This run uses the ASAP7 PDK with modified .lib files. The gates' delay, capacitance and power values were changed, so the results differ from those of the original ASAP7. The other PDK files (.lef, .gds, wire RC) are unchanged.

<file path="config.mk">
export PLATFORM = asap7
export DESIGN_NAME = instr_fetch_unit
export DESIGN_NICKNAME = d
export VERILOG_FILES = /design/src/rtl/minimips_pkg.sv /design/src/rtl/minimips_pc_reg.sv /design/src/rtl/instr_fetch_unit.sv
export SDC_FILE = /design/constraint.sdc
export NUM_CORES = 1
export LEC_CHECK = 0
export ABC_AREA = 1
export BUFFER_PORTS_ARGS = -buffer_cell BUFx3_ASAP7_75t_R
export CAP_MARGIN = 25
export CORE_UTILIZATION = 55
export CORNER = TC
export DETAILED_ROUTE_END_ITERATION = 8
export PLACE_DENSITY_LB_ADDON = 0.2
export SLEW_MARGIN = 20
export SYNTH_ARGS = -nofsm -noshare
export SYNTH_HDL_FRONTEND = slang
export SYNTH_HIERARCHICAL = 1
export SYNTH_MINIMUM_KEEP_SIZE = 0
export SYNTH_SLANG_ARGS = --single-unit
export TC_NLDM_LIB_FILES = /design/modified/asap7sc7p5t_AO_RVT_TT_nldm_211120.lib /design/modified/asap7sc7p5t_INVBUF_RVT_TT_nldm_220122.lib /design/modified/asap7sc7p5t_OA_RVT_TT_nldm_211120.lib /design/modified/asap7sc7p5t_SIMPLE_RVT_TT_nldm_211120.lib /design/modified/asap7sc7p5t_SEQ_RVT_TT_nldm_220123.lib
</file>
<file path="constraint.sdc">
# times in ps, capacitances in fF
create_clock -name clk -period 480 [get_ports clk]
set_input_delay 96 -clock clk [delete_from_list [all_inputs] [get_ports clk]]
set_output_delay 96 -clock clk [all_outputs]
set_load 10 [all_outputs]
</file>
<file path="src/rtl/minimips_pkg.sv">
// rtl/minimips_pkg.sv - shared opcodes, fetch-state enum and instruction field positions
// Contents: OP_* opcode constants, fetch_state_e, opcode field helpers, PC width.
package minimips_pkg;

    localparam int PC_W     = 16;
    localparam int OPCODE_W = 4;

    localparam logic [3:0] OP_RTYPE = 4'b0000;
    localparam logic [3:0] OP_ITYPE = 4'b0001;
    localparam logic [3:0] OP_BEQ   = 4'b0101;
    localparam logic [3:0] OP_LW    = 4'b1000;
    localparam logic [3:0] OP_SW    = 4'b1001;

    typedef enum logic [1:0] {
        IDLE    = 2'd0,
        FETCH   = 2'd1,
        DISCARD = 2'd2,
        ISSUE   = 2'd3
    } fetch_state_e;

    // Opcode occupies the top OPCODE_W bits of the instruction word.
    function automatic int opcode_msb(input int instr_w);
        return instr_w - 1;
    endfunction

    function automatic int opcode_lsb(input int instr_w);
        return instr_w - OPCODE_W;
    endfunction

endpackage

</file>
<file path="src/rtl/minimips_pc_reg.sv">
// rtl/minimips_pc_reg.sv - program counter register with increment/redirect mux
// Ports:
//   clk, rst    : clock, asynchronous active-high reset
//   inc_i       : advance PC by one (issue handshake)
//   load_i      : load load_pc_i (redirect); wins over inc_i
//   load_pc_i   : redirect target
//   pc_o        : current PC
//   pc_next_o   : PC value after the coming clock edge
module minimips_pc_reg
    import minimips_pkg::*;
#(
    parameter logic [15:0] RESET_PC = 16'h0000
) (
    input  logic        clk,
    input  logic        rst,
    input  logic        inc_i,
    input  logic        load_i,
    input  logic [15:0] load_pc_i,
    output logic [15:0] pc_o,
    output logic [15:0] pc_next_o
);

    logic [PC_W-1:0] pc_q;
    logic [PC_W-1:0] pc_d;

    // 16-bit add wraps 16'hFFFF to 16'h0000 naturally.
    always_comb begin
        pc_d = pc_q;
        if (load_i) begin
            pc_d = load_pc_i;
        end else if (inc_i) begin
            pc_d = pc_q + 16'd1;
        end
    end

    always_ff @(posedge clk or posedge rst) begin
        if (rst) begin
            pc_q <= RESET_PC;
        end else begin
            pc_q <= pc_d;
        end
    end

    assign pc_o      = pc_q;
    assign pc_next_o = pc_d;

endmodule

</file>
<file path="src/rtl/instr_fetch_unit.sv">
// rtl/instr_fetch_unit.sv - instruction fetch FSM with branch redirect and issue handshake
// Optional feature macro: FETCH_ICOUNT_EN (adds icount issued-instruction counter).
// Ports:
//   clk, rst                  : clock, asynchronous active-high reset
//   mem_req, mem_addr         : instruction memory read request and word address
//   mem_ack, mem_rdata        : memory response
//   issue_valid, issue_ready  : handshake towards the decoder
//   instr, op, pc_out         : issued instruction, its opcode and fetch address
//   redirect_valid/_pc        : taken-branch PC replacement
//   icount (FETCH_ICOUNT_EN)  : number of issue handshakes, wraps at 16 bits
module instr_fetch_unit
    import minimips_pkg::*;
#(
    parameter logic [15:0] RESET_PC = 16'h0000,
    parameter int          INSTR_W  = 16
) (
    input  logic               clk,
    input  logic               rst,
    output logic               mem_req,
    output logic [15:0]        mem_addr,
    input  logic               mem_ack,
    input  logic [INSTR_W-1:0] mem_rdata,
    output logic               issue_valid,
    input  logic               issue_ready,
    output logic [INSTR_W-1:0] instr,
    output logic [3:0]         op,
    output logic [15:0]        pc_out,
    input  logic               redirect_valid,
    input  logic [15:0]        redirect_pc
`ifdef FETCH_ICOUNT_EN
    ,
    output logic [15:0]        icount
`endif
);

    localparam int OP_MSB = opcode_msb(INSTR_W);
    localparam int OP_LSB = opcode_lsb(INSTR_W);

    fetch_state_e state_q, state_d;

    logic [INSTR_W-1:0] instr_q, instr_d;
    logic [15:0]        pc_out_q, pc_out_d;
    logic [15:0]        mem_addr_q, mem_addr_d;
    logic [15:0]        pc;
    logic [15:0]        pc_next;
    logic               handshake;

    assign handshake = (state_q == ISSUE) && issue_ready;

    minimips_pc_reg #(
        .RESET_PC (RESET_PC)
    ) u_pc_reg (
        .clk       (clk),
        .rst       (rst),
        .inc_i     (handshake),
        .load_i    (redirect_valid),
        .load_pc_i (redirect_pc),
        .pc_o      (pc),
        .pc_next_o (pc_next)
    );

    always_comb begin
        state_d  = state_q;
        instr_d  = instr_q;
        pc_out_d = pc_out_q;

        case (state_q)
            IDLE: begin
                // mem_ack here belongs to a request abandoned by reset.
                state_d = FETCH;
            end
            FETCH: begin
                if (redirect_valid) begin
                    // With ack the stale word is dropped now; without ack
                    // the in-flight read must still be drained.
                    state_d = mem_ack ? FETCH : DISCARD;
                end else if (mem_ack) begin
                    state_d  = ISSUE;
                    instr_d  = mem_rdata;
                    pc_out_d = mem_addr_q;
                end
            end
            DISCARD: begin
                if (mem_ack) begin
                    state_d = FETCH;
                end
            end
            ISSUE: begin
                if (handshake || redirect_valid) begin
                    state_d = FETCH;
                end
            end
            default: state_d = IDLE;
        endcase

        // The request address is frozen while an outstanding read drains;
        // otherwise it tracks the PC.
        mem_addr_d = (state_d == DISCARD) ? mem_addr_q : pc_next;
    end

    always_ff @(posedge clk or posedge rst) begin
        if (rst) begin
            state_q    <= IDLE;
            instr_q    <= '0;
            pc_out_q   <= '0;
            mem_addr_q <= RESET_PC;
        end else begin
            state_q    <= state_d;
            instr_q    <= instr_d;
            pc_out_q   <= pc_out_d;
            mem_addr_q <= mem_addr_d;
        end
    end

`ifdef FETCH_ICOUNT_EN
    logic [15:0] icount_q;

    always_ff @(posedge clk or posedge rst) begin
        if (rst) begin
            icount_q <= '0;
        end else if (handshake) begin
            icount_q <= icount_q + 16'd1;
        end
    end

    assign icount = icount_q;
`endif

    assign mem_req     = (state_q == FETCH) || (state_q == DISCARD);
    assign mem_addr    = mem_addr_q;
    assign issue_valid = (state_q == ISSUE);
    assign instr       = instr_q;
    assign op          = instr_q[OP_MSB:OP_LSB];
    assign pc_out      = pc_out_q;

    // pc mirrors mem_addr except while draining; kept visible for debug.
    logic unused_pc;
    assign unused_pc = ^pc;

endmodule

</file>
<file path="asap7_excerpts/config.mk">
# Some lines of asap7/config.mk
# A value set with ?= is a default, which the design's own settings replace.
export DONT_USE_CELLS          = *x1p*_ASAP7* *xp*_ASAP7*
export DONT_USE_CELLS          += SDF* ICG*
export PLACE_DENSITY ?= 0.60
export MIN_ROUTING_LAYER       ?= M2
export MIN_CLK_ROUTING_LAYER   ?= M4
export MAX_ROUTING_LAYER       ?= M7
</file>
<file path="asap7_excerpts/tech.lef">
# Some lines of asap7/lef/asap7_tech_1x_201209.lef
LAYER M2
  TYPE ROUTING ;
  DIRECTION HORIZONTAL ;
  WIDTH 0.018 ;
  PITCH 0.045 0.036 ;
END M2
LAYER M3
  TYPE ROUTING ;
  DIRECTION VERTICAL ;
  PITCH 0.036 ;
  WIDTH 0.018 ;
END M3
LAYER M4
  TYPE ROUTING ;
  DIRECTION HORIZONTAL ;
  PITCH 0.048 ;
  WIDTH 0.024 ;
END M4
LAYER M5
  TYPE ROUTING ;
  DIRECTION VERTICAL ;
  PITCH 0.048 ;
  WIDTH 0.024 ;
END M5
LAYER M6
  TYPE ROUTING ;
  DIRECTION HORIZONTAL ;
  PITCH 0.064 ;
  WIDTH 0.032 ;
END M6
LAYER M7
  TYPE ROUTING ;
  DIRECTION VERTICAL ;
  PITCH 0.064 ;
  WIDTH 0.032 ;
  TYPE ROUTING ;
  DIRECTION VERTICAL ;
END M7
# Some lines of asap7/lef/asap7sc7p5t_28_R_1x_220121a.lef
SITE asap7sc7p5t
  CLASS CORE ;
  SIZE 0.054 BY 0.270 ;
END asap7sc7p5t
</file>
<file path="asap7_excerpts/setRC.tcl">
# Some lines of asap7/setRC.tcl
# Resistance in kohm and capacitance in fF, per um of wire. Final timing uses extracted values instead.
set_layer_rc -layer M2 -resistance 4.62311E-02 -capacitance 1.84542E-01
set_layer_rc -layer M3 -resistance 3.63251E-02 -capacitance 1.53955E-01
set_layer_rc -layer M4 -resistance 2.03083E-02 -capacitance 1.89434E-01
set_layer_rc -layer M5 -resistance 1.93005E-02 -capacitance 1.71593E-01
set_layer_rc -layer M6 -resistance 1.18619E-02 -capacitance 1.76146E-01
set_layer_rc -layer M7 -resistance 1.25311E-02 -capacitance 1.47030E-01
set_wire_rc -signal -resistance 3.23151E-02 -capacitance 1.73323E-01
set_wire_rc -clock -resistance 5.13971E-02 -capacitance 1.44549E-01
</file>
<file path="asap7_excerpts/modified/cells.lib">
/* modified .lib (not the original values) */
/* An excerpt, not the whole library; the values are the modified ones that the flow read. Cells:
   for some kinds of gate, the type with the most total area after synthesis of the first run. It
   also covers part of the worst setup path after synthesis of the first run. Delay tables are given
   for some arcs of that path, cut to the rows and columns near its slews and loads. Of an arc's
   conditions, only those that set its delay on the path are kept. Further tables are examples, with
   their first few index points only. All files have the units and conditions of the first.
   Everything else is left out. */
/* /design/modified/asap7sc7p5t_AO_RVT_TT_nldm_211120.lib (modified) */
library (asap7sc7p5t_AO_RVT_TT_nldm_211120) {
  delay_model : table_lookup;
  capacitive_load_unit (1,ff);
  leakage_power_unit : "1pW";
  time_unit : "1ps";
  voltage_unit : "1V";
  input_threshold_pct_fall : 50;
  input_threshold_pct_rise : 50;
  nom_voltage : 0.7;
  output_threshold_pct_fall : 50;
  output_threshold_pct_rise : 50;
  slew_lower_threshold_pct_fall : 10;
  slew_lower_threshold_pct_rise : 10;
  slew_upper_threshold_pct_fall : 90;
  slew_upper_threshold_pct_rise : 90;
  lu_table_template (delay_template_7x7_x1) {
    variable_1 : input_net_transition;
    variable_2 : total_output_net_capacitance;
  }
  power_lut_template (power_template_7x7_x1) {
    variable_1 : input_transition_time;
    variable_2 : total_output_net_capacitance;
  }
  cell (AOI21x1_ASAP7_75t_R) {
    area : 0.11664;
    leakage_power () {
      value : 266.614;
    }
    pin (Y) {
      direction : output;
      function : "(!A1 * !B) + (!A2 * !B)";
      max_capacitance : 23.04;
      timing () {
        related_pin : "B";
        timing_sense : negative_unate;
        timing_type : combinational;
        when : "(A1 * !A2)";
        cell_rise (delay_template_7x7_x1) {
          index_1 ("10, 20");
          index_2 ("0.72, 1.44");
          values ( \
            "9.1682, 11.4662", \
            "11.6069, 13.98" \
          );
        }
      }
      internal_power () {
        related_pin : "B";
        when : "(!A1 * !A2)";
        rise_power (power_template_7x7_x1) {
          index_1 ("5, 10, 20");
          index_2 ("0.36, 0.72");
          values ( \
            "0.261267, 0.265332", \
            "0.255349, 0.260406", \
            "0.25508, 0.255017" \
          );
        }
      }
    }
    pin (A1) {
      direction : input;
      capacitance : 1.12365;
    }
    pin (A2) {
      direction : input;
      capacitance : 0.972922;
    }
    pin (B) {
      direction : input;
      capacitance : 1.14571;
    }
  }
}
/* /design/modified/asap7sc7p5t_INVBUF_RVT_TT_nldm_220122.lib (modified) */
library (asap7sc7p5t_INVBUF_RVT_TT_nldm_211120) {
  lu_table_template (delay_template_7x7_x1) {
    variable_1 : input_net_transition;
    variable_2 : total_output_net_capacitance;
  }
  power_lut_template (power_template_7x7_x1) {
    variable_1 : input_transition_time;
    variable_2 : total_output_net_capacitance;
  }
  cell (BUFx2_ASAP7_75t_R) {
    area : 0.0729;
    leakage_power () {
      value : 238.745;
    }
    pin (Y) {
      direction : output;
      function : "A";
      max_capacitance : 92.16;
      timing () {
        related_pin : "A";
        timing_sense : positive_unate;
        timing_type : combinational;
        cell_rise (delay_template_7x7_x1) {
          index_1 ("5, 10, 20");
          index_2 ("1.44, 2.88");
          values ( \
            "13.5399, 16.1908", \
            "14.9612, 17.5564", \
            "17.5441, 20.1569" \
          );
        }
      }
    }
    pin (A) {
      direction : input;
      capacitance : 0.721277;
    }
  }
  cell (INVx1_ASAP7_75t_R) {
    area : 0.04374;
    leakage_power () {
      value : 76.2266;
    }
    pin (Y) {
      direction : output;
      function : "!A";
      max_capacitance : 46.08;
      internal_power () {
        related_pin : "A";
        rise_power (power_template_7x7_x1) {
          index_1 ("5, 10, 20");
          index_2 ("0.72, 1.44, 2.88");
          values ( \
            "0.110634, 0.113529, 0.115484", \
            "0.105776, 0.108507, 0.109343", \
            "0.104072, 0.105798, 0.10923" \
          );
        }
      }
    }
    pin (A) {
      direction : input;
      capacitance : 0.799707;
    }
  }
  cell (INVx3_ASAP7_75t_R) {
    area : 0.0729;
    pin (Y) {
      direction : output;
      function : "!A";
      max_capacitance : 92.16;
      timing () {
        related_pin : "A";
        timing_sense : negative_unate;
        timing_type : combinational;
        cell_fall (delay_template_7x7_x1) {
          index_1 ("10, 20, 40");
          index_2 ("2.88, 5.76");
          values ( \
            "6.25922, 8.6127", \
            "8.24085, 11.2277", \
            "10.8916, 14.9926" \
          );
        }
      }
    }
    pin (A) {
      direction : input;
      capacitance : 2.27925;
    }
  }
}
/* /design/modified/asap7sc7p5t_OA_RVT_TT_nldm_211120.lib (modified) */
library (asap7sc7p5t_OA_RVT_TT_nldm_211120) {
  lu_table_template (delay_template_7x7_x1) {
    variable_1 : input_net_transition;
    variable_2 : total_output_net_capacitance;
  }
  cell (OA21x2_ASAP7_75t_R) {
    area : 0.10206;
    leakage_power () {
      value : 277.402;
    }
    pin (Y) {
      direction : output;
      function : "(A1 * B) + (A2 * B)";
      max_capacitance : 92.16;
      timing () {
        related_pin : "A1";
        timing_sense : positive_unate;
        timing_type : combinational;
        cell_rise (delay_template_7x7_x1) {
          index_1 ("5, 10, 20");
          index_2 ("1.44, 2.88");
          values ( \
            "23.5591, 27.6782", \
            "25.2578, 29.3741", \
            "28.9551, 33.009" \
          );
        }
      }
    }
    pin (A1) {
      direction : input;
      capacitance : 0.776558;
    }
    pin (A2) {
      direction : input;
      capacitance : 0.818847;
    }
    pin (B) {
      direction : input;
      capacitance : 0.801716;
    }
  }
}
/* /design/modified/asap7sc7p5t_SIMPLE_RVT_TT_nldm_211120.lib (modified) */
library (asap7sc7p5t_SIMPLE_RVT_TT_nldm_211120) {
  lu_table_template (delay_template_7x7_x1) {
    variable_1 : input_net_transition;
    variable_2 : total_output_net_capacitance;
  }
  cell (AND2x2_ASAP7_75t_R) {
    area : 0.08748;
    leakage_power () {
      value : 284.593;
    }
    pin (Y) {
      direction : output;
      function : "(A * B)";
      max_capacitance : 92.16;
      timing () {
        related_pin : "A";
        timing_sense : positive_unate;
        timing_type : combinational;
        cell_rise (delay_template_7x7_x1) {
          index_1 ("5, 10, 20");
          index_2 ("1.44, 2.88, 5.76");
          values ( \
            "23.1535, 27.423, 34.8408", \
            "24.5967, 28.8534, 36.2997", \
            "27.3474, 31.5967, 39.0241" \
          );
        }
      }
    }
    pin (A) {
      direction : input;
      capacitance : 0.560658;
    }
    pin (B) {
      direction : input;
      capacitance : 0.610534;
    }
  }
  cell (NAND2x1_ASAP7_75t_R) {
    area : 0.08748;
    leakage_power () {
      value : 213.491;
    }
    pin (Y) {
      direction : output;
      function : "(!A) + (!B)";
      max_capacitance : 46.08;
    }
    pin (A) {
      direction : input;
      capacitance : 1.22783;
    }
    pin (B) {
      direction : input;
      capacitance : 1.22801;
    }
  }
  cell (NAND3x2_ASAP7_75t_R) {
    area : 0.2916;
    pin (Y) {
      direction : output;
      function : "(!A) + (!B) + (!C)";
      max_capacitance : 92.16;
      timing () {
        related_pin : "A";
        timing_sense : negative_unate;
        timing_type : combinational;
        cell_rise (delay_template_7x7_x1) {
          index_1 ("10, 20");
          index_2 ("5.76, 11.52");
          values ( \
            "17.4158, 27.1752", \
            "20.3313, 30.1893" \
          );
        }
      }
    }
    pin (A) {
      direction : input;
      capacitance : 3.27836;
    }
    pin (B) {
      direction : input;
      capacitance : 3.20462;
    }
    pin (C) {
      direction : input;
      capacitance : 2.95699;
    }
  }
  cell (NOR2x1_ASAP7_75t_R) {
    area : 0.08748;
    leakage_power () {
      value : 128.018;
    }
    pin (Y) {
      direction : output;
      function : "(!A * !B)";
      max_capacitance : 46.08;
      timing () {
        related_pin : "A";
        timing_sense : negative_unate;
        timing_type : combinational;
        cell_fall (delay_template_7x7_x1) {
          index_1 ("80, 160");
          index_2 ("5.76, 11.52, 23.04");
          values ( \
            "59.9829, 84.1195, 128.113", \
            "81.5454, 113.467, 162.525" \
          );
        }
      }
      timing () {
        related_pin : "B";
        timing_sense : negative_unate;
        timing_type : combinational;
        cell_rise (delay_template_7x7_x1) {
          index_1 ("20, 40, 80");
          index_2 ("0.72, 1.44, 2.88");
          values ( \
            "14.4879, 18.6737, 25.5151", \
            "18.4972, 24.0884, 32.8755", \
            "23.4824, 31.1024, 42.8349" \
          );
        }
      }
    }
    pin (A) {
      direction : input;
      capacitance : 1.28174;
    }
    pin (B) {
      direction : input;
      capacitance : 1.30199;
    }
  }
  cell (NOR2x2_ASAP7_75t_R) {
    area : 0.1458;
    pin (Y) {
      direction : output;
      function : "(!A * !B)";
      max_capacitance : 92.16;
      timing () {
        related_pin : "A";
        timing_sense : negative_unate;
        timing_type : combinational;
        cell_fall (delay_template_7x7_x1) {
          index_1 ("20, 40, 80");
          index_2 ("5.76, 11.52");
          values ( \
            "25.0932, 36.2454", \
            "33.0327, 44.594", \
            "44.5282, 59.9431" \
          );
        }
      }
    }
    pin (A) {
      direction : input;
      capacitance : 2.47141;
    }
    pin (B) {
      direction : input;
      capacitance : 2.62506;
    }
  }
  cell (OR2x2_ASAP7_75t_R) {
    area : 0.08748;
    leakage_power () {
      value : 193.74;
    }
    pin (Y) {
      direction : output;
      function : "(A) + (B)";
      max_capacitance : 92.16;
      timing () {
        related_pin : "A";
        timing_sense : positive_unate;
        timing_type : combinational;
        cell_rise (delay_template_7x7_x1) {
          index_1 ("5, 10");
          index_2 ("1.44, 2.88");
          values ( \
            "25.2316, 29.8324", \
            "27.6375, 32.26" \
          );
        }
      }
    }
    pin (A) {
      direction : input;
      capacitance : 0.562456;
    }
    pin (B) {
      direction : input;
      capacitance : 0.578048;
    }
  }
  cell (TIEHIx1_ASAP7_75t_R) {
    area : 0.04374;
    leakage_power () {
      value : 1.08727;
    }
    pin (H) {
      direction : output;
      function : "1";
    }
  }
  cell (XOR2x2_ASAP7_75t_R) {
    area : 0.16038;
    leakage_power () {
      value : 547.986;
    }
    pin (Y) {
      direction : output;
      function : "(A * !B) + (!A * B)";
      max_capacitance : 92.16;
      timing () {
        related_pin : "A";
        timing_sense : positive_unate;
        timing_type : combinational;
        when : "!B";
        cell_rise (delay_template_7x7_x1) {
          index_1 ("5, 10, 20");
          index_2 ("1.44, 2.88, 5.76");
          values ( \
            "22.1734, 25.9339, 32.3788", \
            "23.3346, 27.0925, 33.5373", \
            "25.4876, 29.2281, 35.6504" \
          );
        }
      }
    }
    pin (A) {
      direction : input;
      capacitance : 1.04055;
    }
    pin (B) {
      direction : input;
      capacitance : 1.0984;
    }
  }
}
/* /design/modified/asap7sc7p5t_SEQ_RVT_TT_nldm_220123.lib (modified) */
library (asap7sc7p5t_SEQ_RVT_TT_nldm_220123) {
  lu_table_template (delay_template_7x7) {
    variable_1 : input_net_transition;
    variable_2 : total_output_net_capacitance;
  }
  power_lut_template (passive_power_template_7x1) {
    variable_1 : input_transition_time;
  }
  cell (DFFASRHQNx1_ASAP7_75t_R) {
    area : 0.37908;
    leakage_power () {
      value : 551.14;
    }
    pin (QN) {
      direction : output;
      function : "IQN";
      max_capacitance : 46.08;
      timing () {
        related_pin : "CLK";
        timing_sense : non_unate;
        timing_type : rising_edge;
        cell_rise (delay_template_7x7) {
          index_1 ("5, 10");
          index_2 ("1.44, 2.88, 5.76");
          values ( \
            "76.8027, 88.4022, 107.588", \
            "79.146, 90.7533, 109.94" \
          );
        }
      }
    }
    pin (CLK) {
      direction : input;
      capacitance : 0.680462;
      internal_power () {
        when : "(!D * !RESETN * !SETN * !QN)";
        rise_power (passive_power_template_7x1) {
          index_1 ("5, 10");
          values ( \
            "0.218951, 0.216569" \
          );
        }
      }
    }
    pin (D) {
      direction : input;
      capacitance : 0.825668;
    }
    pin (RESETN) {
      direction : input;
      capacitance : 1.08749;
    }
    pin (SETN) {
      direction : input;
      capacitance : 1.58679;
    }
    ff (IQN,IQNN) {
      clear : "!SETN";
      clocked_on : "CLK";
      next_state : "!D";
      preset : "!RESETN";
    }
  }
}
</file>
Results with the modified .lib:
The excerpt's cells in the synthesized netlist of the first run
{"lib_cell": "DFFASRHQNx1", "n": 66, "total_area_um2": 25.019}
{"lib_cell": "AOI21x1", "n": 116, "total_area_um2": 13.530}
{"lib_cell": "INVx1", "n": 107, "total_area_um2": 4.680}
{"lib_cell": "NAND2x1", "n": 16, "total_area_um2": 1.400}
{"lib_cell": "NOR2x1", "n": 13, "total_area_um2": 1.137}
{"lib_cell": "BUFx2", "n": 14, "total_area_um2": 1.021}
{"lib_cell": "NAND3x2", "n": 2, "total_area_um2": 0.583}
{"lib_cell": "XOR2x2", "n": 2, "total_area_um2": 0.321}
{"lib_cell": "INVx3", "n": 4, "total_area_um2": 0.292}
{"lib_cell": "NOR2x2", "n": 2, "total_area_um2": 0.292}
{"lib_cell": "AND2x2", "n": 3, "total_area_um2": 0.262}
{"lib_cell": "OR2x2", "n": 2, "total_area_um2": 0.175}
{"lib_cell": "OA21x2", "n": 1, "total_area_um2": 0.102}
{"lib_cell": "TIEHIx1", "n": 2, "total_area_um2": 0.087}
{"lib_cell": "other types (11)", "n": 47, "total_area_um2": 5.336}
{"lib_cell": "all cells", "n": 397, "total_area_um2": 54.238}

Worst setup path after synthesis of the first run, arc by arc
Ideal clock, no wire load.
{"block": "synth_launch", "path_kind": "register to register", "launch_clock_arrival_ps": 0.0}
{"lib_cell": "DFFASRHQNx1", "pins": "CLK -> QN", "edge_in_out": "rise -> rise", "in_slew_ps": 0.0, "fanout": 5, "output_load_fF": 5.32, "cell_delay_ps": 102.3, "t_out_ps": 102.3}
{"lib_cell": "NOR2x1", "pins": "A -> Y", "edge_in_out": "rise -> fall", "in_slew_ps": 81.0, "fanout": 3, "output_load_fF": 12.21, "cell_delay_ps": 87.2, "t_out_ps": 189.5}
{"lib_cell": "NAND2x1", "pins": "B -> Y", "edge_in_out": "fall -> rise", "in_slew_ps": 113.3, "fanout": 1, "output_load_fF": 0.80, "cell_delay_ps": 24.0, "t_out_ps": 213.4}
{"lib_cell": "INVx1", "pins": "A -> Y", "edge_in_out": "rise -> fall", "in_slew_ps": 26.2, "fanout": 3, "output_load_fF": 4.28, "cell_delay_ps": 18.8, "t_out_ps": 232.2}
{"lib_cell": "NAND2x2", "pins": "A -> Y", "edge_in_out": "fall -> rise", "in_slew_ps": 24.8, "fanout": 3, "output_load_fF": 3.84, "cell_delay_ps": 18.5, "t_out_ps": 250.7}
{"lib_cell": "INVx3", "pins": "A -> Y", "edge_in_out": "rise -> fall", "in_slew_ps": 21.9, "fanout": 2, "output_load_fF": 3.83, "cell_delay_ps": 9.5, "t_out_ps": 260.2}
{"lib_cell": "NAND3x2", "pins": "A -> Y", "edge_in_out": "fall -> rise", "in_slew_ps": 10.4, "fanout": 5, "output_load_fF": 6.40, "cell_delay_ps": 18.6, "t_out_ps": 278.8}
{"lib_cell": "NOR2x2", "pins": "A -> Y", "edge_in_out": "rise -> fall", "in_slew_ps": 34.8, "fanout": 10, "output_load_fF": 9.98, "cell_delay_ps": 39.4, "t_out_ps": 318.2}
{"lib_cell": "NOR2x1", "pins": "B -> Y", "edge_in_out": "fall -> rise", "in_slew_ps": 50.2, "fanout": 1, "output_load_fF": 1.22, "cell_delay_ps": 24.0, "t_out_ps": 342.1}
{"lib_cell": "AOI22x1", "pins": "A2 -> Y", "edge_in_out": "rise -> fall", "in_slew_ps": 29.7, "fanout": 1, "output_load_fF": 1.54, "cell_delay_ps": 13.5, "t_out_ps": 355.6}
{"lib_cell": "INVx2", "pins": "A -> Y", "edge_in_out": "fall -> rise", "in_slew_ps": 17.4, "fanout": 2, "output_load_fF": 1.97, "cell_delay_ps": 8.7, "t_out_ps": 364.4}
{"lib_cell": "AOI21x1", "pins": "B -> Y", "edge_in_out": "rise -> fall", "in_slew_ps": 9.9, "fanout": 1, "output_load_fF": 1.14, "cell_delay_ps": 7.3, "t_out_ps": 371.7}
{"lib_cell": "AOI21x1", "pins": "B -> Y", "edge_in_out": "fall -> rise", "in_slew_ps": 15.7, "fanout": 1, "output_load_fF": 0.83, "cell_delay_ps": 10.9, "t_out_ps": 382.6}
{"block": "synth_path_end", "arrival_time_ps": 382.6, "required_ps": 446.1, "setup_slack_ps": 63.5}

Results with the modified .lib:
==> results of run 1 <==
## layout by cell type, fill, tap and decap left out
cell type	count
AOI21x1	116
INVx1	106
BUFx3	95
DFFASRHQNx1	66
TIEHIx1	66
NAND2x1	16
INVx2	14
NOR2x1	13
AOI22x1	9
BUFx2	9
AO21x1	7
INVx3	6
NAND3x1	6
AO31x2	3
AND2x2	3
XOR2x2	2
BUFx4f	2
INVx4	2
NAND3x2	2
NOR2x2	2
OR2x2	2
BUFx6f	1
NAND2x2	1
AND3x1	1
OA21x2	1
XOR2x1	1
## report_power, final
| group | total [mW] | switching (mW) | internal (mW) |
|---|---|---|---|
| Sequential | 0.223 | 0.0360 | 0.187 |
| Combinational | 0.551 | 0.382 | 0.169 |
| Clock | 0.117 | 0.0763 | 0.0407 |
| Total | 0.891 | 0.494 | 0.397 |
## worst min-delay path, cell delays in order
cell and delay (ps):
BUFx3 11, INVx1 6, AOI21x1 7
## flip-flops by register name, indices dropped and copies added (netlist names)
| name | cells |
|---|---|
| instr | 16 |
| mem_addr | 16 |
| state_q | 2 |
| u_pc_reg/pc_o | 16 |
| pc_out | 16 |
## cells in the mapped netlist (2+ instances only)
| master | instances |
|---|---|
| OR2x2 | 2 |
| INVx2 | 13 |
| INVx1 | 107 |
| INVx3 | 4 |
| BUFx2 | 14 |
| NAND3x1 | 6 |
| TIEHIx1 | 2 |
| NAND2x1 | 16 |
| NOR2x1 | 13 |
| AO31x2 | 3 |
| AOI22x1 | 9 |
| BUFx3 | 4 |
| AND2x2 | 3 |
| NOR2x2 | 2 |
| AOI21x1 | 116 |
| AO21x1 | 7 |
| DFFASRHQNx1 | 66 |
| XOR2x2 | 2 |
| NAND3x2 | 2 |
## per-stage QoR
stage	cells	utilization	area, um2
after floorplan	461	-	57.04
after global placement	609	0.6866	65.95
after detailed placement	610	0.6881	66.09
after CTS	624	0.6998	67.21
after global routing	624	0.6998	67.21
final	624	0.6998	67.21
## final timing paths
check                                   endpoint  slack, ps
worst max register to register      mem_addr[13]         86
worst min register to register         pc_out[6]         74
worst max-delay path                mem_addr[13]         86
max in group asynchronous            mem_addr[7]        352
worst min-delay path                    instr[4]         35
min in group asynchronous       u_pc_reg/pc_o[2]         51
## area by class of cell
| type | count | share of cell area |
|---|---|---|
| Sequential cell | 66 | 0.3722 |
| Multi-Input combinational cell | 185 | 0.3243 |
| Timing Repair Buffer | 96 | 0.1258 |
| Inverter | 125 | 0.08677 |
| Tie cell | 66 | 0.04295 |
| Tap cell | 72 | 0.03124 |
| Clock buffer | 11 | 0.01323 |
| Clock inverter | 3 | 0.003471 |
## metal layers
layer | global-route usage | vias to the layer above | part of all wire
M5 | 0.03574 | 0 | 0.045
M3 | 0.1948 | 195 | 0.52
M1 | - | 1439 | -
M6 | 0 | 0 | 0
M7 | 0 | - | 0
M4 | 0.02905 | 56 | 0.099
M2 | 0.2003 | 2055 | 0.34
## kinds of logic after synthesis
kind of cell    share of synthesized area
compound gates                     0.2997
xor+xnor                         0.009140
buf+inv                            0.1352
flops                              0.4613
other cells                      0.001613
simple gates                      0.09301
==> flow_summary.json, run 1 <==
{
  "netlist_instances": 397,
  "die_h_um": 11.93,
  "setup_slack_ps": 86.41,
  "fill_cells": 541,
  "synth_seq_area_share": 0.4613,
  "antenna_cells": 0,
  "register_area_um2": 25.02,
  "status": "finished, final reports clean",
  "std_cell_rows": 36,
  "dr_wl_m4_um": 102,
  "track_usage": 0.09376,
  "hold_class": "primary input to flip-flop",
  "yosysWarningCount": 33,
  "place_ws_ps": 88.01,
  "first_pass_iters": 4,
  "syn_area_um2": 54.24,
  "clockBufferDepth": 2,
  "worstHoldStart": "mem_rdata[4]",
  "grt_start_max_net_pins": 51,
  "r2r_cells": 14,
  "finalCritPeriodShare": 0.8200,
  "start_util": 0.5647,
  "vias": 3745,
  "cts_buffers": 9,
  "cts.clk_slew.worst_paths_ps": 35,
  "slew_headroom": 0.2556,
  "wl_m2_um": 345,
  "syn_to_final_growth_pct": 23.92,
  "holdWs_ps": 35.18,
  "cts_hold_buf": 0,
  "p_leak_nw": 77.32,
  "maxCapViolations": 0,
  "htree_levels": 3,
  "syn_area_per_cell_um2": 0.1366,
  "synthTopCellsByArea": "DFFASRHQNx1 46%, AOI21x1 25%, INVx1 8.6%",
  "drtIter0Drc": 87,
  "clk_latency_ps": 55,
  "die_area_um2": 142.3,
  "crit_slowest_cell": "DFFASRHQNx1",
  "crit_type": "flip-flop to flip-flop",
  "setup_violations": 0,
  "async_flop_share": 1.000,
  "p_total_mw": 0.8913,
  "ys.flop_type": "DFFASRHQNx1",
  "worst_slew_pin_slew_ps": 238.2,
  "gp_congestion": 0.5614,
  "cp_data_required_time_ps": 510,
  "min_period_ps": 393.6,
  "power_density_mw_per_mm2": 13260,
  "maxSlewViolCount": 0,
  "cp_num_buf_inv": 5,
  "drive_gt1_frac": 0.2627,
  "yosysTopAreaCellShare": 0.4613,
  "wl_um": 1027,
  "path_cells": "NOR2x1 > NAND2x1 > INVx1 > NAND2x2 > INVx3 > NAND3x2 > INVx1 > NAND3x1 > INVx1 > AOI21x1 > AOI21x1 > INVx1 > AOI21x1 > AOI21x1",
  "synth_seq_cells": 66,
  "multi_input_area_um2": 21.80,
  "rsz0062_at_grt": "no",
  "numClockSinks": 66,
  "synth_cell_types": 25,
  "fmax_ghz": 2.541,
  "cts_tree": "done",
  "timing.final.hold_violations": 0,
  "postRouteAntennaNets": 0,
  "ctsResizeCount": 0,
  "cp.arrival_ps": 423,
  "dieWidth_um": 11.93,
  "start_kind": "flip-flop",
  "hold_path_depth": 3,
  "routedWlPerCell_um": 1.646,
  "post-synth-top-area-cell": "DFFASRHQNx1",
  "dp_hpwl_um": 786,
  "grt_overflow_total": 0,
  "crit_start": "state_q[1]",
  "cts_root_buf": "BUFx2",
  "routed-wl-m3_um": 532,
  "grt_pass1_vias": 3713,
  "drc": 0,
  "io_pins": 91,
  "port_buffers": 90,
  "post-cts-setup-buffers": 0,
  "grt_pass1_wl_um": 1710,
  "viasPerCell": 6.002,
  "nets": 586,
  "skew_ps": 5.279,
  "finalSetupTns_ps": 0,
  "cp.depth": 14,
  "cp_max_fo": 5,
  "critPathTopFamily": "simple AND/OR/NAND/NOR gates",
  "core_area_um2": 96.05,
  "reg2reg_from": "state_q[1]",
  "max_stage_delay_ps": 119,
  "peakVddDrop_uv": 6261,
  "worstSetupEndpointType": "flip-flop"
}
(Power assumes the default switching activity.)
==> inputs of run 2 (changes only) <==
==> constraint.sdc (replaced) <==
# times in ps, capacitances in fF
create_clock -name clk -period 380 [get_ports clk]
set_input_delay 76 -clock clk [delete_from_list [all_inputs] [get_ports clk]]
set_output_delay 76 -clock clk [all_outputs]
set_load 10 [all_outputs]
Results with the modified .lib:
==> run 2 against run 1 <==
Critical path depth shrank 2; first-iteration DRC count shrank 2.3%; via count grew 0.83%; clock skew grew 2.5 ps; cell area grew 3.0%; sequential share of layout area shrank 1.1 points.
==> flow_summary.json, run 2 (synthesis results as in run 1) <==
{
  "min_period_ps": 352.6,
  "antenna_cells": 0,
  "nets": 591,
  "std_cell_rows": 36,
  "postRouteAntennaNets": 0,
  "timing.final.hold_violations": 0,
  "dieWidth_um": 11.93,
  "clockPowerShare": 0.173,
  "path_cells": "NOR2x2 > NAND2x1 > INVx2 > NAND2x2 > INVx3 > NAND3x2 > NOR2x2 > NOR2x1 > AOI22x1 > INVx2 > AOI21x1 > AOI21x1",
  "worstSetupEndpointType": "flip-flop",
  "setup_violations": 0,
  "fill_cells": 554,
  "post_dp_cell_area_um2": 66.60,
  "cts_hold_buf": 0,
  "numClockSinks": 66,
  "cts_tree": "done",
  "grt_overflow_total": 0,
  "skew_ps": 7.804,
  "p_leak_nw": 80.20,
  "die_h_um": 11.93,
  "p_seq_frac": 0.235,
  "dp_hpwl_um": 800,
  "grt_pass1_wl_um": 1676,
  "p_switching_mw": 0.6529,
  "post-cts-setup-buffers": 0,
  "htree_levels": 3,
  "grt_pass1_vias": 3690,
  "vias": 3776,
  "syn_to_final_growth_pct": 27.61,
  "first_pass_iters": 3,
  "ctsResizeCount": 0,
  "clockBufferDepth": 2,
  "fmax_ghz": 2.836,
  "grt_start_max_net_pins": 51,
  "cp_max_fo": 10,
  "finalCritPeriodShare": 0.9278,
  "worst_slew_pin_slew_ps": 236.7,
  "slew_headroom": 0.2602,
  "routedWlPerCell_um": 1.620,
  "drtIter0Drc": 85,
  "switching_share": 0.5479,
  "core_area_um2": 96.05,
  "cts_root_buf": "BUFx2",
  "p_int_mw": 0.5388,
  "cts_buffers": 9,
  "viasPerCell": 5.984,
  "clk_latency_ps": 60,
  "design_area_um2": 69.21,
  "maxCapViolations": 0,
  "finalSetupTns_ps": 0,
  "maxSlewViolCount": 0,
  "peakVddDrop_uv": 7685,
  "start_kind": "flip-flop",
  "combinationalPowerShare": 0.593,
  "status": "finished, final reports clean",
  "cp.arrival_ps": 387,
  "crit_type": "flip-flop to flip-flop",
  "io_pins": 91,
  "drive_gt1_frac": 0.2755,
  "track_usage": 0.09283,
  "final_common_cell": "AOI21x1",
  "power_density_mw_per_mm2": 17220,
  "rsz0062_at_grt": "no",
  "holdWs_ps": 7.181,
  "hold_class": "primary input to flip-flop",
  "cts.clk_slew.worst_paths_ps": 44,
  "die_area_um2": 142.3,
  "p_total_mw": 1.192,
  "port_buffers": 90,
  "gp_congestion": 0.5765,
  "cp_data_required_time_ps": 414,
  "drc": 0,
  "max_stage_delay_ps": 109,
  "wl_um": 1022,
  "crit_slowest_cell": "DFFASRHQNx1",
  "start_util": 0.5647,
  "mostFrequentLayoutCells": "116 x AOI21x1, 105 x INVx1, 100 x BUFx3"
}
==> run 2: layer usage <==
layer  routed length, um  share of wire  track usage  up-vias
M4                   110           0.11      0.03336       59
M5                    49          0.048      0.03157        0
M3                   514           0.50       0.1946      212
M6                     0              0            0        0
M1                     -              -            -     1450
M7                     0              0            0        -
M2                   347           0.34       0.1956     2055
==> run 2: worst max-delay path: cells and delay by family (launching register included) <==
family          cells  cell delay [ps]
compound gates      3               34
simple gates        6              150
buf+inv             3               31
flops               1              109
==> run 2: cell type report <==
type	count	area [um2]	share of cell area
inverters	125	5.847	0.08447
tie cells	66	2.887	0.04171
flip-flops and latches	66	25.02	0.3615
clock inverters	6	1.516	0.02191
multi-input cells	185	21.86	0.3158
repair buffers	101	8.894	0.1285
well taps	72	2.100	0.03033
clock buffers	10	1.094	0.01580
==> run 2: stage by stage <==
| stage | utilization | worst slack [ps] | std cells |
|---|---|---|---|
| finish | 0.7206 | 27.44 | 631 |
| global route | 0.7206 | 15.66 | 631 |
| CTS | 0.7206 | 27.00 | 631 |
| detailed placement | 0.6934 | 35.57 | 615 |
| global placement | 0.6919 | 41.67 | 614 |
| floorplan | - | -11.60 | 461 |
==> run 2: path summary, 6_finish.rpt <==
kind / slack, ps / start / cells after the start / end
max: 27 / state_q[1] / 12 / mem_addr[7]
min: 7 / mem_rdata[3] / 3 / instr[3]
max reg2reg: 27 / state_q[1] / 12 / mem_addr[7]
min reg2reg: 73 / pc_out[6] / 3 / pc_out[6]
max in group asynchronous: 276 / rst / 2 / mem_addr[10]
min in group asynchronous: 24 / rst / 2 / u_pc_reg/pc_o[2]
==> run 2: power groups by stage <==
stage	Clock, mW	Sequential, mW	Combinational (mW)
finish	0.206	0.280	0.706
global route	0.216	0.284	0.728
CTS	0.207	0.280	0.710
detailed placement	0	0.287	0.710
global placement	0	0.286	0.702
floorplan	0	0.283	0.523
==> inputs of run 3 (changes only) <==
--- a/config.mk
+++ b/config.mk
@@ -8,6 +8,7 @@
 export ABC_AREA = 1
 export BUFFER_PORTS_ARGS = -buffer_cell BUFx3_ASAP7_75t_R
 export CAP_MARGIN = 25
+export CORE_ASPECT_RATIO = 1.75
 export CORE_UTILIZATION = 55
 export CORNER = TC
 export DETAILED_ROUTE_END_ITERATION = 8
Results with the modified .lib:
==> run 3 against run 2 <==
Clock skew is 3.2 ps lower; sequential power about the same; worst hold slack lost 0.84 ps; die area is 1.1% higher; first-iteration DRC count shrank 76%; largest cell class unchanged; largest power group unchanged.
==> flow_summary.json, run 3 (synthesis results as in run 1) <==
{
  "critPathTopFamily": "simple AND/OR/NAND/NOR gates",
  "clockBufferDepth": 2,
  "cts_root_buf": "BUFx4",
  "first_pass_iters": 3,
  "htree_levels": 3,
  "numClockSinks": 66,
  "antenna_cells": 0,
  "p_switching_mw": 0.6385,
  "rsz0062_at_grt": "no",
  "nets": 591,
  "worst_slew_pin_slew_ps": 148.4,
  "timing.final.hold_violations": 0,
  "maxCapViolations": 0,
  "grt_overflow_total": 0,
  "cp_max_fo": 10,
  "p_int_mw": 0.5699,
  "std_cell_rows": 48,
  "power_density_mw_per_mm2": 17290,
  "r2r_cells": 12,
  "max_stage_delay_ps": 102,
  "switching_share": 0.5283,
  "port_buffers": 90,
  "peakVddDrop_uv": 6249,
  "cp.arrival_ps": 379,
  "cts.clk_slew.worst_paths_ps": 24,
  "drtIter0Drc": 20,
  "hold_class": "primary input to asynchronous set/reset pin",
  "cp_num_buf_inv": 3,
  "cts_hold_buf": 0,
  "p_leak_nw": 82.11,
  "dp.cells": 637,
  "start_kind": "flip-flop",
  "cts_buffers": 9,
  "slew_headroom": 0.5363,
  "dp_hpwl_um": 818,
  "clockPowerShare": 0.184,
  "viasPerCell": 5.721,
  "final_common_cell": "AOI21x1",
  "p_seq_frac": 0.232,
  "clk_latency_ps": 53,
  "min_period_ps": 349.7,
  "cts_tree": "done",
  "die_h_um": 15.14,
  "io_pins": 91,
  "syn_to_final_growth_pct": 28.87,
  "grt_pass1_wl_um": 1697,
  "postRouteAntennaNets": 0,
  "maxSlewViolCount": 0,
  "fill_cells": 543,
  "routedWlPerCell_um": 1.563,
  "crit_type": "flip-flop to flip-flop",
  "wl_um": 1024,
  "finalCritPeriodShare": 0.9202,
  "finalSetupTns_ps": 0,
  "layout.cells.non_filler": 655,
  "status": "finished, final reports clean",
  "vias": 3747,
  "cp.depth": 12,
  "dieWidth_um": 9.506,
  "post-cts-setup-buffers": 0,
  "ctsResizeCount": 0,
  "start_util": 0.5616,
  "track_usage": 0.09305,
  "cp_data_required_time_ps": 409,
  "core_area_um2": 96.58,
  "mostFrequentLayoutCells": "116 x AOI21x1, 105 x INVx1, 98 x BUFx3",
  "drive_gt1_frac": 0.2755,
  "setup_violations": 0,
  "worstSetupEndpointType": "flip-flop",
  "die_area_um2": 143.9,
  "drc": 0,
  "crit_slowest_cell": "DFFASRHQNx1",
  "grt_pass1_vias": 3665,
  "combinationalPowerShare": 0.584,
  "grt_start_max_net_pins": 51,
  "skew_ps": 4.598,
  "fmax_ghz": 2.860,
  "path_cells": "NOR2x2 > NAND2x1 > INVx2 > NAND2x2 > INVx3 > NAND3x2 > NOR2x2 > NOR2x1 > AOI22x1 > INVx2 > AOI21x1 > AOI21x1",
  "gp_congestion": 0.5266
}
## run 3: layout make-up
type / instances / area (um2) / share of cell area
multi-input combinational: 185 / 21.86 / 0.3127
inverter: 125 / 5.847 / 0.08365
tie: 66 / 2.887 / 0.04130
tap: 96 / 2.799 / 0.04005
sequential: 66 / 25.02 / 0.3579
clock inverter: 5 / 0.6561 / 0.009387
clock buffer: 11 / 1.473 / 0.02107
timing repair buffer: 101 / 9.360 / 0.1339
## run 3: metrics by stage
stage	hold slack (ps)	cell area (um2)	util	setup WS [ps]	power [mW]
finish	6.345	69.90	0.7237	30.32	1.208
global route	4.758	69.90	0.7237	16.80	1.242
CTS	21.91	69.26	0.7171	31.52	1.213
detailed placement	77.82	67.13	0.6950	30.36	0.9933
global placement	77.21	66.98	0.6935	36.24	0.9833
floorplan	73.74	57.11	-	-11.60	0.8064
## run 3: layer usage
metal  wire (um)  global-route usage  share of wire
M7             0                   0              0
M6             0                   0              0
M5            50             0.03522          0.049
M4            92             0.02986          0.090
M3           562              0.2043           0.55
M2           318              0.1834           0.31
## run 3: final timing paths
check	from	endpoint	slack [ps]
worst max-delay path	state_q[1]	mem_addr[7]	30
worst min-delay path	rst	pc_out[7]	6
worst max register to register	state_q[1]	mem_addr[7]	30
worst min register to register	instr[10]	instr[10]	76
max in group asynchronous	rst	u_pc_reg/pc_o[10]	308
min in group clk	mem_rdata[15]	instr[15]	22
## run 3: power groups by stage
stage	sequential (mW)	combinational (mW)	clock [mW]
6_report	0.281	0.706	0.222
5_1_grt	0.285	0.728	0.229
4_1_cts	0.282	0.707	0.224
3_5_place_dp	0.286	0.707	0
3_3_place_gp	0.286	0.698	0
2_1_floorplan	0.283	0.523	0
